File: src/rtl/scaler_step_ctrl.sv
// -----------------------------------------------------------------------------
// scaler_step_ctrl
//
// Configuration sequencer for the horizontal cubic scaler. Takes an input /
// output line width pair and computes scale_step = in_width * PIXEL_STEP /
// out_width with a serial restoring divider. The result is held as pending
// and only becomes the active step at a frame start (de_i & vs_i), so a frame
// is never scaled with mixed steps.
//
// Ports
//   clk            system clock, rising edge
//   rst            asynchronous, active-high reset
//   cfg_in_width   source line width in pixels
//   cfg_out_width  destination line width in pixels
//   cfg_valid      config request
//   cfg_ready      config can be accepted this cycle
//   cfg_err        one-cycle pulse: request rejected (a width was zero)
//   de_i/hs_i/vs_i scaler input syncs (hs_i reserved, unused)
//   scale_step     active step, wired to the scaler
//   step_upd       one-cycle pulse: scale_step changed this cycle
//   step_sat       active step was clamped
//   busy           division in progress
//
// state | meaning
// ------+------------------------------------------------
// IDLE  | nothing pending
// DIV   | serial division running, one quotient bit/cycle
// PEND  | result held, waiting for a frame start
// -----------------------------------------------------------------------------
module scaler_step_ctrl #(
    parameter int PIXEL_STEP = 4096,
    parameter int W_WIDTH    = 13
) (
    input  logic               clk,
    input  logic               rst,
    input  logic [W_WIDTH-1:0] cfg_in_width,
    input  logic [W_WIDTH-1:0] cfg_out_width,
    input  logic               cfg_valid,
    output logic               cfg_ready,
    output logic               cfg_err,
    input  logic               de_i,
    input  logic               hs_i,
    input  logic               vs_i,
    output logic [15:0]        scale_step,
    output logic               step_upd,
    output logic               step_sat,
    output logic               busy
);

    localparam int PB       = $clog2(PIXEL_STEP);
    localparam int NUM_BITS = W_WIDTH + PB;
    localparam int CW       = $clog2(NUM_BITS);
    // Quotient is compared against 16'hFFFF at a width that fits both.
    localparam int QW       = (NUM_BITS > 16) ? NUM_BITS : 16;

    localparam logic [1:0] ST_IDLE = 2'd0;
    localparam logic [1:0] ST_DIV  = 2'd1;
    localparam logic [1:0] ST_PEND = 2'd2;

    logic [1:0]          state;
    logic [NUM_BITS-1:0] num;
    logic [W_WIDTH-1:0]  den;
    logic [NUM_BITS-1:0] quo;
    logic [W_WIDTH:0]    rem;
    logic [CW-1:0]       cnt;
    logic [15:0]         pending;
    logic                pending_sat;
    logic                apply_q;
    logic                err_q;

    logic                frame_start;
    logic                accept;
    logic                cfg_zero;
    logic                do_load;
    logic [W_WIDTH:0]    rem_shift;
    logic                sub_ok;
    logic [W_WIDTH:0]    rem_next;
    logic [NUM_BITS-1:0] quo_next;
    logic [QW-1:0]       quo_ext;
    logic [1:0]          unused_bits;

    // hs_i is reserved for line-granular updates; rem's MSB is always zero
    // after a restoring step because rem < den.
    assign unused_bits = {hs_i, rem[W_WIDTH]};

    assign frame_start = de_i & vs_i;
    assign cfg_ready   = (state != ST_DIV);
    assign busy        = (state == ST_DIV);
    assign accept      = cfg_valid & cfg_ready;
    assign cfg_zero    = (cfg_in_width == '0) | (cfg_out_width == '0);
    assign do_load     = accept & ~cfg_zero;

    // One restoring step: bring in the next numerator bit, subtract if it fits.
    assign rem_shift = {rem[W_WIDTH-1:0], num[NUM_BITS-1]};
    assign sub_ok    = (rem_shift >= {1'b0, den});
    assign rem_next  = sub_ok ? (rem_shift - {1'b0, den}) : rem_shift;
    assign quo_next  = {quo[NUM_BITS-2:0], sub_ok};
    assign quo_ext   = QW'(quo_next);

    always_ff @(posedge clk or posedge rst) begin
        if (rst) begin
            state       <= ST_IDLE;
            num         <= '0;
            den         <= '0;
            quo         <= '0;
            rem         <= '0;
            cnt         <= '0;
            pending     <= '0;
            pending_sat <= 1'b0;
            apply_q     <= 1'b0;
            err_q       <= 1'b0;
            cfg_err     <= 1'b0;
            scale_step  <= 16'(PIXEL_STEP);
            step_sat    <= 1'b0;
            step_upd    <= 1'b0;
        end else begin
            // Rejection and frame-start application both surface one edge
            // after the edge that sampled them.
            err_q    <= accept & cfg_zero;
            cfg_err  <= err_q;
            apply_q  <= (state == ST_PEND) & frame_start;
            step_upd <= 1'b0;

            // pending cannot change within one cycle of leaving PEND (a new
            // division takes NUM_BITS cycles), so it is safe to read here.
            if (apply_q) begin
                scale_step <= pending;
                step_sat   <= pending_sat;
                step_upd   <= 1'b1;
            end

            case (state)
                ST_IDLE: begin
                    if (do_load) begin
                        state <= ST_DIV;
                    end
                end
                ST_DIV: begin
                    num <= {num[NUM_BITS-2:0], 1'b0};
                    rem <= rem_next;
                    quo <= quo_next;
                    cnt <= cnt - 1'b1;
                    if (cnt == '0) begin
                        state <= ST_PEND;
                        if (quo_ext > QW'(16'hFFFF)) begin
                            pending     <= 16'hFFFF;
                            pending_sat <= 1'b1;
                        end else if (quo_next == '0) begin
                            // A zero step would stall the scaler's output counter.
                            pending     <= 16'd1;
                            pending_sat <= 1'b1;
                        end else begin
                            pending     <= quo_ext[15:0];
                            pending_sat <= 1'b0;
                        end
                    end
                end
                ST_PEND: begin
                    if (do_load) begin
                        state <= ST_DIV;
                    end else if (frame_start) begin
                        state <= ST_IDLE;
                    end
                end
                default: state <= ST_IDLE;
            endcase

            if (do_load) begin
                num <= {cfg_in_width, {PB{1'b0}}};
                den <= cfg_out_width;
                quo <= '0;
                rem <= '0;
                cnt <= CW'(NUM_BITS - 1);
            end
        end
    end

endmodule

File: config.mk
export PLATFORM = asap7
export DESIGN_NAME = scaler_step_ctrl
export DESIGN_NICKNAME = d
export VERILOG_FILES = /design/src/rtl/scaler_step_ctrl.sv
export SDC_FILE = /design/constraint.sdc
export NUM_CORES = 1
export LEC_CHECK = 0
export BUFFER_PORTS_ARGS = -buffer_cell BUFx4_ASAP7_75t_R
export CAP_MARGIN = 0
export CORE_UTILIZATION = 49
export CORNER = WC
export CTS_CLUSTER_SIZE = 10
export DETAILED_ROUTE_END_ITERATION = 10
export PLACE_DENSITY = 0.77
export SLEW_MARGIN = 25
export SYNTH_ARGS = -nofsm -noshare
export SYNTH_HDL_FRONTEND = slang
export SYNTH_SLANG_ARGS = --single-unit
File: constraint.sdc
# times in ps, capacitances in fF
create_clock -name clk -period 950 [get_ports clk]
set_clock_uncertainty 5 [all_clocks]
set_input_delay 142.5 -clock clk [delete_from_list [all_inputs] [get_ports clk]]
set_output_delay 142.5 -clock clk [all_outputs]
set_load 5 [all_outputs]
== After elaboration in Yosys (flattened, before gate mapping) ==
Index checks and enable logic that the tools add are counted.

* Divide/modulo/power cells: 0
* Bitwise logic cells: 7
* Multipliers: 0
* Shifts and indexed selects: 0
* Magnitude comparators: 2
* Mux-type cells: 19
* Equal/unequal tests: 6
* Reductions and logical operators: 8
* Add/sub/neg operators: 2

{| class="wikitable"
|+ Operator list
! cell !! count
|-
| 25-bit 2-to-1 mux || 2
|-
| 24-bit 2-to-1 mux || 2
|-
| 13-bit 2-to-1 mux || 3
|-
| 16-bit 2-to-1 mux || 2
|-
| 13-bit zero test || 2
|-
| 25-bit by 16-bit > comparator with 1-bit output, second input constant || 1
|-
| 25-bit zero test || 1
|-
| 14-bit by 13-bit greater-or-equal comparator with 1-bit output || 1
|-
| 13-bit subtractor || 1
|-
| 5-bit 2-to-1 mux || 2
|-
| 2-bit 2-to-1 mux || 4
|-
| 2-bit case mux with 3 select lines || 1
|-
| 1-bit bitwise AND || 5
|-
| 5-bit zero test || 1
|-
| 5-bit by 1-bit subtractor with 5-bit output, second input constant || 1
|-
| 2-bit by 1-bit inequality test with 1-bit output, second input constant || 2
|-
| 1-bit 2-to-1 mux || 3
|-
| 3-bit inequality test, second input constant || 1
|-
| 3-bit AND reduction || 1
|-
| 2-bit by 1-bit == test with 1-bit output, second input constant || 1
|-
| 2-bit == test, second input constant || 1
|-
| 2-bit zero test || 1
|-
| 2-bit inequality test, second input constant || 1
|-
| 2-bit AND reduction || 1
|-
| other kinds (3) || 3
|}

* Output and inout port bits: 21
* Latch bits: 0
* RAM bits: 0
* Memory bits (read-only): 0
* Memories: 0
* Bits in registers: 120
* Word-level logic and storage cells: 58

== Logic depth before layout (Yosys ltp) ==
Gate-level depths: netlist of run 1.

* Word-level depth: 6
* Gate-level depth with buffers: 12

== Worst setup path after synthesis of run 1 ==
OpenSTA, ideal clock, no wires.

* Kind: register to register
* Start: register num[24]
* End: register rem[12]
* Path slack: 359.9 ps
* Arrival time: 574.2 ps
* Period minus slack after synthesis: 590.1 ps
* Stages on the path, launching flop included: 12
* Path through: DFFASRHQNx1 INVx1 OR2x2 FAx1 MAJx2 AOI211x1 OA211x2 OA211x2 OA21x2 OR4x1 AO32x1 BUFx3

* Longest elaborated chain between the ends: 4
* Elaborated cells between the ends (all ways): 5
* Those cells by class: 1 x add/sub; 1 x order compare; 3 x mux

{| class="wikitable"
|+ Ends and longest elaborated chain
! element !! line !! text
|-
| from (decl) || 61 || <nowiki>logic [NUM_BITS-1:0] num;</nowiki>
|-
| from (signal assigned) || 139 || <nowiki>num <= {num[NUM_BITS-2:0], 1'b0};</nowiki>
|-
| from (signal assigned) || 169 || <nowiki>num <= {cfg_in_width, {PB{1'b0}}};</nowiki>
|-
| 13-bit subtractor / 14-bit by 13-bit greater-or-equal comparator with 1-bit output (equally long branches) || 96, 95 ||
|-
| 13-bit 2-to-1 mux * || 96 || <nowiki>assign rem_next = sub_ok ? (rem_shift - {1'b0, den}) : rem_shift;</nowiki>
|-
| 13-bit 2-to-1 mux * || 132 || <nowiki>case (state)</nowiki>
|-
| 13-bit 2-to-1 mux * || 168 || <nowiki>if (do_load) begin</nowiki>
|-
| to (signal assigned) || 140 || <nowiki>rem <= rem_next;</nowiki>
|-
| to (decl) || 64 || <nowiki>logic [W_WIDTH:0] rem;</nowiki>
|}

Mark *: on every way between the ends. The rest lies on a longest branch, timed or not. The select of a mux whose other input is x is not followed.
A chain may end at the register's enable or synchronous reset.

== Final worst setup path of run 1 ==
* Start: register state[0]
* End: output port busy

* Longest elaborated chain between the ends: 1

{| class="wikitable"
|+ Ends and longest elaborated chain
! element !! line !! text
|-
| from (decl) || 60 || <nowiki>logic [1:0] state;</nowiki>
|-
| from (signal assigned) || 102 || <nowiki>state <= ST_IDLE;</nowiki>
|-
| from (signal assigned) || 135 || <nowiki>state <= ST_DIV;</nowiki>
|-
| from (signal assigned) || 144 || <nowiki>state <= ST_PEND;</nowiki>
|-
| 2-bit by 1-bit == test with 1-bit output || 88 || <nowiki>assign busy = (state == ST_DIV);</nowiki>
|-
| to (decl) || 47 || <nowiki>output logic busy</nowiki>
|}

Every way passes these cells.

==> flow_summary.json, run 1 <==
{
  "fin_crit_sh_pct": 78.9,
  "rows": 47,
  "grt_pass1_vias": 5165,
  "final_layout_size_suffix_gt1_share_pct": 26.8,
  "yosys.area_share.simple_pct": 14.0,
  "nFillCells": 833,
  "grt_max_degree": 39,
  "die_w_um": 14.9,
  "stdcell_area_um2": 96.0,
  "netlist_instances": 532,
  "cts_resized": 0,
  "slew_headroom_pct": 34.3,
  "final_cell_mix": "DFFASRHQNx1, TIEHIx1, INVx1, BUFx4, NAND2x1",
  "cts_buffers": 9,
  "grt_usage_pct": 8.26,
  "htree_levels": 3,
  "maxCapViolCount": 0,
  "place_congestion": 0.543,
  "wl_per_cell_um": 1.88,
  "seq_area_frac_synth_pct": 50.3,
  "ys.warnings.count": 1,
  "die_h_um": 14.9,
  "dp_hpwl_um": 1060,
  "detailroute.via_count": 5545,
  "regToRegStartpoint": "num[24]$_DFFE_PP0P_",
  "grt-ovfl-total": 0,
  "syn_area_um2": 81.5,
  "final_max_slew_viol_count": 0,
  "period_needed_ps": 750,
  "fin_nets": 710,
  "synth_comb_area_leader": "compound AO/OA/AOI/OAI gates",
  "diodes": 0,
  "synth_cell_types": 36,
  "hold_class": "in -> async",
  "vdd_drop_max_v": 0.00123,
  "worstMarginPinSlew_ps": 210,
  "clkTransAtPathRegs_ps": 49,
  "start_util_pct": 50.0,
  "ys_ff_latch": 108,
  "drtAntennaViolNets": 0,
  "io_pins": 53,
  "insertion_delay_ps": 103,
  "crit_arrival_ps": 602,
  "required_ps": 803,
  "path_buf_inv": 4,
  "hold_violations": 0,
  "critPathLaunch": "state[0]$_DFFE_PP0P_",
  "fin_setup_tns_ps": 0,
  "power_leakage_uw": 0.908,
  "yosys-top-cells-area": "DFFASRHQNx1, OA21x2, OAI21x1",
  "die_area_um2": 222,
  "fmax_mhz": 1330,
  "seqCellArea_um2": 40.9,
  "netlist.top_cell.by_area": "DFFASRHQNx1",
  "vias_per_cell": 7.15,
  "p_per_area_nw_per_um2": 5420,
  "grt_pass1_wl_um": 2460,
  "syn2layout_area_growth_pct": 17.8,
  "avgSynthCellArea_um2": 0.153,
  "path_max_fanout": 38,
  "drt_iter0_drc": 123,
  "cpPeakStageDelay_ps": 124,
  "multi_input_area_um2": 34.5,
  "fin_hold_ws_ps": 53.6,
  "synth_fa_ha_area_share_pct": 1.06,
  "core_um2": 163,
  "worstSetupStartpointType": "flip-flop",
  "yosysTopAreaCellShare_pct": 50.3,
  "setup_viol": 0,
  "rsz0062_at_grt": "false",
  "critPathCaptureType": "primary output",
  "holdBufCountCts": 0,
  "cts_setup_buffers": 0,
  "placed_area_um2": 93.1,
  "drc_errors": 0,
  "clockBufferDepth": 2,
  "cts_tree": "done",
  "synth-compound-area-share_pct": 23.7,
  "clock_sinks": 108,
  "portBuffers": 51,
  "drt_wl_total_um": 1460,
  "drt_first_pass_iters": 4,
  "outcome": "finished, final reports clean",
  "crit_family": "buffers and inverters",
  "crit_chain": "INVx1 -> NAND2x1 -> INVx2 -> BUFx2 -> BUFx4",
  "critPathKind": "reg -> out",
  "crit_slowest_cell": "DFFASRHQNx1",
  "synthXorXnorAreaFrac_pct": 3.54,
  "root_buffer": "BUFx4"
}
-- cells by family after synthesis --
| family | after synthesis |
|---|---|
| AOI/OAI and AO/OA | 166 |
| and+or+nand+nor | 125 |
| buffers and inverters | 108 |
| DFF | 108 |
| xor gates and xnor gates | 18 |
| adders and majority gates | 6 |
| other | 1 |
-- layout make-up --
| class | instances | area share, % |
|---|---|---|
| tie | 108 | 4.92 |
| clock buffer | 10 | 1.17 |
| timing repair buffer | 68 | 7.90 |
| tap | 94 | 2.86 |
| clock inverter | 6 | 1.40 |
| multi-input combinational | 315 | 36.0 |
| sequential | 108 | 42.7 |
| inverter | 67 | 3.14 |
-- per-layer routing --
| metal | vias up | GRT usage (%) | wire (um) |
|---|---|---|---|
| M7 | - | 0 | 0 |
| M6 | 0 | 0 | 0 |
| M5 | 0 | 2.53 | 34 |
| M4 | 37 | 2.19 | 145 |
| M3 | 362 | 17.4 | 770 |
| M2 | 3120 | 18.1 | 511 |
| M1 | 2026 | - | - |
-- synthesized netlist by cell type --
| cell type | n |
|---|---|
| AO22x1 | 3 |
| BUFx3 | 3 |
| AO32x1 | 26 |
| INVx2 | 1 |
| INVx1 | 66 |
| AOI21x1 | 4 |
| OAI21x1 | 29 |
| FAx1 | 1 |
| OA211x2 | 8 |
| NOR2x1 | 2 |
| XNOR2x2 | 16 |
| AO211x2 | 1 |
| AO221x1 | 4 |
| TIEHIx1 | 1 |
| OR3x1 | 32 |
| AO21x1 | 28 |
| OAI22x1 | 6 |
| AO31x2 | 2 |
| AND4x1 | 9 |
| OA21x2 | 36 |
| OR4x1 | 8 |
| AND2x2 | 12 |
| DFFASRHQNx1 | 108 |
| OA22x2 | 1 |
| AND3x1 | 6 |
| OR2x2 | 12 |
| AND5x1 | 2 |
| NAND3x1 | 1 |
| AOI22x1 | 16 |
| MAJx2 | 5 |
| BUFx2 | 38 |
| XOR2x2 | 2 |
| NAND2x1 | 38 |
| NOR3x1 | 1 |
| AOI211x1 | 2 |
| OR5x1 | 2 |
-- through the flow --
step	utilization, %	setup slack, ps	cells	total power [uW]
floorplan	-	145	639	426
global placement	56.2	270	751	450
detailed placement	57.1	259	758	461
CTS	58.6	205	774	520
global route	58.9	174	776	540
finish	58.9	200	776	520
-- sequential cells by signal, summed over array words and instances (netlist names) --
register and flops:
step_sat 1, step_upd 1, den 13, cfg_err 1, cnt 5, pending 16
quo 24, num 13, scale_step 16, apply_q 1, pending_sat 1, rem 13
state 2, err_q 1
-- final timing paths --
check / slack, ps / cells past startpoint / end
max in group asynchronous: 693 / 4 / scale_step[11]$_DFFE_PP0P_
hold reg to reg: 70 / 1 / cfg_err$_DFF_PP0_
hold / removal: 54 / 2 / cnt[3]$_DFFE_PP0P_
setup / recovery: 200 / 5 / busy
min in group clk: 66 / 2 / apply_q$_DFF_PP0_
setup reg to reg: 245 / 10 / rem[2]$_DFFE_PP0P_
-- power breakdown --
group          switching, uW  total [uW]  leakage, uW  internal (uW)
registers               38.8         190        0.236            151
logic                    136         269        0.640            133
clock network           39.4        60.9       0.0326           21.4
No activity file was read; power rests on OpenSTA's default activity.
==> run 2, diff against run 1 <==
- clock period: 950 -> 690 ps (I/O delays scaled with it)
==> run 2 against run 1 <==
Sequential share of layout area up 0.65 points. Non-clock buffer count down 3. Register-to-register slack worse by 210 ps. Via count up 0.29%. Final cell count down 0.52%. Sequential cell count unchanged. Global-route usage down 0.11 points. Final area down 1.5%. Utilization down 0.89 points. Sequential power up 37%. Routed wire length down 0.82%. Largest power group unchanged. Highest routed layer unchanged. Hold slack worse by 24 ps.
==> flow_summary.json, run 2 (synthesis gave the netlist of run 1 again) <==
{
  "cts_tree": "done",
  "clockBufferDepth": 2,
  "maxCapViolCount": 0,
  "p_per_area_nw_per_um2": 7500,
  "setup_viol": 0,
  "nFillCells": 828,
  "power_leakage_uw": 0.880,
  "worstMarginPinSlew_ps": 212,
  "portBuffers": 51,
  "fin_cells": 772,
  "grt-ovfl-total": 0,
  "htree_levels": 3,
  "dp_hpwl_um": 1030,
  "fin_nets": 707,
  "clkTransAtPathRegs_ps": 49,
  "final_max_slew_viol_count": 0,
  "fmax_mhz": 1520,
  "outcome": "finished, final reports clean",
  "path_max_fanout": 16,
  "place_congestion": 0.557,
  "root_buffer": "BUFx4",
  "fin_setup_tns_ps": 0,
  "grt_pass1_wl_um": 2420,
  "drt_first_pass_iters": 4,
  "vdd_drop_max_v": 0.00191,
  "critPathKind": "reg -> reg",
  "vias_per_cell": 7.20,
  "largest_reg_flops": 24,
  "grt_pass1_vias": 5201,
  "rows": 47,
  "die_h_um": 14.9,
  "drtAntennaViolNets": 0,
  "holdBufCountCts": 0,
  "hold_class": "in -> reg",
  "final_cell_mix": "DFFASRHQNx1, TIEHIx1, INVx1, BUFx4, NAND2x1",
  "die_area_um2": 222,
  "rsz0062_at_grt": "false",
  "start_util_pct": 50.0,
  "slew_headroom_pct": 33.8,
  "crit_arrival_ps": 722,
  "wl_per_cell_um": 1.88,
  "diodes": 0,
  "insertion_delay_ps": 100,
  "drt_iter0_drc": 141,
  "final_layout_size_suffix_gt1_share_pct": 26.5,
  "period_needed_ps": 659,
  "die_w_um": 14.9,
  "hold_violations": 0,
  "detailroute.via_count": 5561,
  "clock_sinks": 108,
  "worstSetupStartpointType": "flip-flop",
  "drc_errors": 0,
  "syn2layout_area_growth_pct": 16.0,
  "core_um2": 163,
  "drt_wl_total_um": 1450,
  "cts_buffers": 9,
  "fin_crit_sh_pct": 95.5,
  "critPathCaptureType": "flip-flop",
  "required_ps": 753,
  "grt_usage_pct": 8.15,
  "grt_max_degree": 62,
  "top_regs": "quo (24), pending (16), scale_step (16)",
  "largest-register": "quo",
  "dp.cells": 755,
  "io_pins": 53
}
-- run 2: layout make-up --
| type | count | area [um^2] | area share (%) |
|---|---|---|---|
| inverter | 67 | 3.03 | 3.21 |
| clock inverter | 4 | 0.685 | 0.725 |
| clock buffer | 11 | 1.30 | 1.37 |
| tie | 108 | 4.72 | 5.00 |
| sequential | 108 | 40.9 | 43.3 |
| tap | 94 | 2.74 | 2.90 |
| timing repair buffer | 65 | 6.60 | 6.99 |
| multi-input combinational | 315 | 34.5 | 36.5 |
-- run 2: worst paths after layout --
path / start / endpoint / slack (ps) / cells past startpoint
max: num[24]$_DFFE_PP0P_ / rem[7]$_DFFE_PP0P_ / 31 / 10
min: de_i / apply_q$_DFF_PP0_ / 29 / 2
max reg2reg: num[24]$_DFFE_PP0P_ / rem[7]$_DFFE_PP0P_ / 31 / 10
min reg2reg: err_q$_DFF_PP0_ / cfg_err$_DFF_PP0_ / 67 / 1
max in group asynchronous: rst / num[12]$_DFFE_PP0P_ / 447 / 3
min in group asynchronous: rst / step_sat$_DFFE_PP0P_ / 53 / 2
-- run 2: routing by layer --
layer	vias up	track usage (%)	wire length (um)
M3	330	16.8	745
M7	-	0	0
M1	2019	-	-
M5	0	2.37	34
M6	0	0	0
M2	3176	18.4	527
M4	36	2.26	142
-- run 2: critical path, cell delays in order (launching register included) --
cell         delay, ps
DFFASRHQNx1        110
INVx1               30
OR2x2               42
FAx1                49
MAJx2               56
AOI211x1            21
OA211x2             74
AOI21x1             78
BUFx3               84
OR3x1               38
AO32x1              37
-- run 2: report_power, final --
group          internal [uW]  switching [uW]  leakage [uW]  total [uW]
Combinational            180             187         0.613         367
Sequential               208            52.8         0.236         261
Clock                   30.9            49.8        0.0310        80.7
Total                    419             290         0.880         709
-- run 2: through the flow --
| stage | cell area, um^2 | hold WS (ps) | power [uW] | utilization [%] | setup WS (ps) |
|---|---|---|---|---|---|
| 6_report | 94.5 | 29.3 | 709 | 58.0 | 31.0 |
| 5_1_grt | 94.5 | 23.5 | 736 | 58.0 | 16.1 |
| 4_1_cts | 94.1 | 27.8 | 709 | 57.7 | 13.8 |
| 3_5_place_dp | 92.1 | 67.2 | 630 | 56.5 | 45.8 |
| 3_3_place_gp | 92.1 | 64.8 | 622 | 56.5 | 55.6 |
| 2_1_floorplan | 86.2 | 62.2 | 585 | - | 99.9 |
-- run 2: repair_timing --
item                       CTS  global route
setup endpoints to repair    0             1
resized for setup            0             1
setup buffers                0             0
==> run 3, diff against run 2 <==
- CORE_UTILIZATION: 49 -> 46
- PLACE_DENSITY: 0.77 -> 0.74
==> run 3 against run 2 <==
Via count is 2.8% lower. Sequential share of layout area is 0.34 points lower. Hold slack better by 1.1 ps. Critical endpoint is now busy. Register-to-register slack better by 17 ps. Clock power hardly changed. Die area is 5.6% higher. Non-clock buffer count stayed put. Sequential cell count stayed put. Global-route usage is 0.25 points lower. Final cell count is 0.39% higher. Maximum frequency is 0.27% lower. Sequential power hardly changed. Largest power group unchanged.
==> flow_summary.json, run 3 (synthesis gave the netlist of run 1 again) <==
{
  "final_layout_size_suffix_gt1_share_pct": 26.5,
  "detailroute.via_count": 5408,
  "syn2layout_area_growth_pct": 17.0,
  "fin_crit_sh_pct": 95.8,
  "crit_arrival_ps": 552,
  "core_um2": 171,
  "power_leakage_uw": 0.884,
  "die_w_um": 15.3,
  "critPathKind": "reg -> out",
  "holdBufCountCts": 0,
  "clock_sinks": 108,
  "worstSetupStartpointType": "flip-flop",
  "wl_per_cell_um": 1.86,
  "required_ps": 582,
  "start_util_pct": 47.5,
  "crit_chain": "INVx1 -> NAND2x1 -> INVx2 -> BUFx2 -> BUFx4",
  "largest_reg_flops": 24,
  "cpPeakStageDelay_ps": 124,
  "r2r_slack_ps": 48,
  "hold_class": "in -> reg",
  "stdcell_area_um2": 95.3,
  "multi_input_area_um2": 34.5,
  "setup_viol": 0,
  "diodes": 0,
  "nFillCells": 836,
  "cts_resized": 0,
  "die_area_um2": 234,
  "cts_tree": "done",
  "hp-start": "de_i",
  "htree_levels": 3,
  "top_regs": "quo (24), pending (16), scale_step (16)",
  "fmax_mhz": 1510,
  "grt_max_degree": 57,
  "crit_family": "buffers and inverters",
  "hold_depth": 2,
  "fin_hold_ws_ps": 30.3,
  "final_max_slew_viol_count": 0,
  "cts_setup_buffers": 0,
  "clkTransAtPathRegs_ps": 49,
  "crit_slowest_cell": "DFFASRHQNx1",
  "worst-r2r-cell-count": 10,
  "die_h_um": 15.3,
  "drt_iter0_drc": 161,
  "path_buf_inv": 4,
  "rows": 48,
  "io_pins": 53,
  "fin_nets": 707,
  "critPathCaptureType": "primary output",
  "outcome": "finished, final reports clean",
  "placed_area_um2": 92.3,
  "vdd_drop_max_v": 0.00186,
  "period_needed_ps": 661,
  "maxCapViolCount": 0,
  "final_cell_mix": "DFFASRHQNx1, TIEHIx1, INVx1, BUFx4, NAND2x1",
  "cts_buffers": 9,
  "regToRegStartpoint": "num[24]$_DFFE_PP0P_",
  "grt_pass1_wl_um": 2430,
  "vias_per_cell": 6.98,
  "root_buffer": "BUFx4",
  "drtAntennaViolNets": 0,
  "grt_usage_pct": 7.90,
  "hold_violations": 0,
  "slew_headroom_pct": 27.6,
  "rsz0062_at_grt": "false",
  "drc_errors": 0,
  "r2r-end": "rem[7]$_DFFE_PP0P_",
  "largest-register": "quo",
  "drt_wl_total_um": 1440,
  "grt-ovfl-total": 0,
  "portBuffers": 51,
  "drt_first_pass_iters": 6,
  "insertion_delay_ps": 100,
  "clockBufferDepth": 2,
  "place_congestion": 0.534,
  "worstMarginPinSlew_ps": 232,
  "fin_setup_tns_ps": 0,
  "path_max_fanout": 30,
  "grt_pass1_vias": 5157,
  "p_total_uw": 710,
  "p_per_area_nw_per_um2": 7450,
  "min_to": "apply_q$_DFF_PP0_",
  "dp_hpwl_um": 1000,
  "seqCellArea_um2": 40.9
}
-- run 3: how the worst max path moves through the flow --
stage                         startpoint                  end  slack [ps]  depth (start not counted)
CTS                 state[0]$_DFFE_PP0P_                 busy          32                          5
detailed placement   num[24]$_DFFE_PP0P_   rem[2]$_DFFE_PP0P_          56                         10
finish              state[0]$_DFFE_PP0P_                 busy          29                          5
global placement     num[24]$_DFFE_PP0P_   rem[3]$_DFFE_PP0P_          60                         10
global route        state[0]$_DFFE_PP0P_                 busy          12                          5
floorplan            num[24]$_DFFE_PP0P_  rem[12]$_DFFE_PP0P_         100                         11
-- run 3: area by class of cell --
type                            count  area share (%)
Inverter                           67            3.17
Timing Repair Buffer               65            7.07
Sequential cell                   108            43.0
Tap cell                           96            2.94
Clock buffer                       11            1.25
Clock inverter                      5            1.44
Multi-Input combinational cell    315            36.2
Tie cell                          108            4.96
-- run 3: through the flow --
stage	utilization, %	setup WS [ps]	std cells
2_1_floorplan	-	99.9	639
3_3_place_gp	53.8	59.8	757
3_5_place_dp	53.8	55.5	757
4_1_cts	55.3	32.4	773
5_1_grt	55.6	12.4	775
6_report	55.6	29.2	775
-- run 3: routing by layer --
layer	up-vias	track usage (%)	wire length [um]
M6	0	0	0
M4	32	2.45	141
M7	-	0	0
M5	0	1.48	25
M3	316	16.4	746
M1	2020	-	-
M2	3040	18.2	525
-- run 3: report_power, final --
group	switching, uW	internal (uW)	leakage, uW
clock	52.0	29.0	0.0300
combinational	188	180	0.618
sequential	51.9	208	0.236
total	292	417	0.884
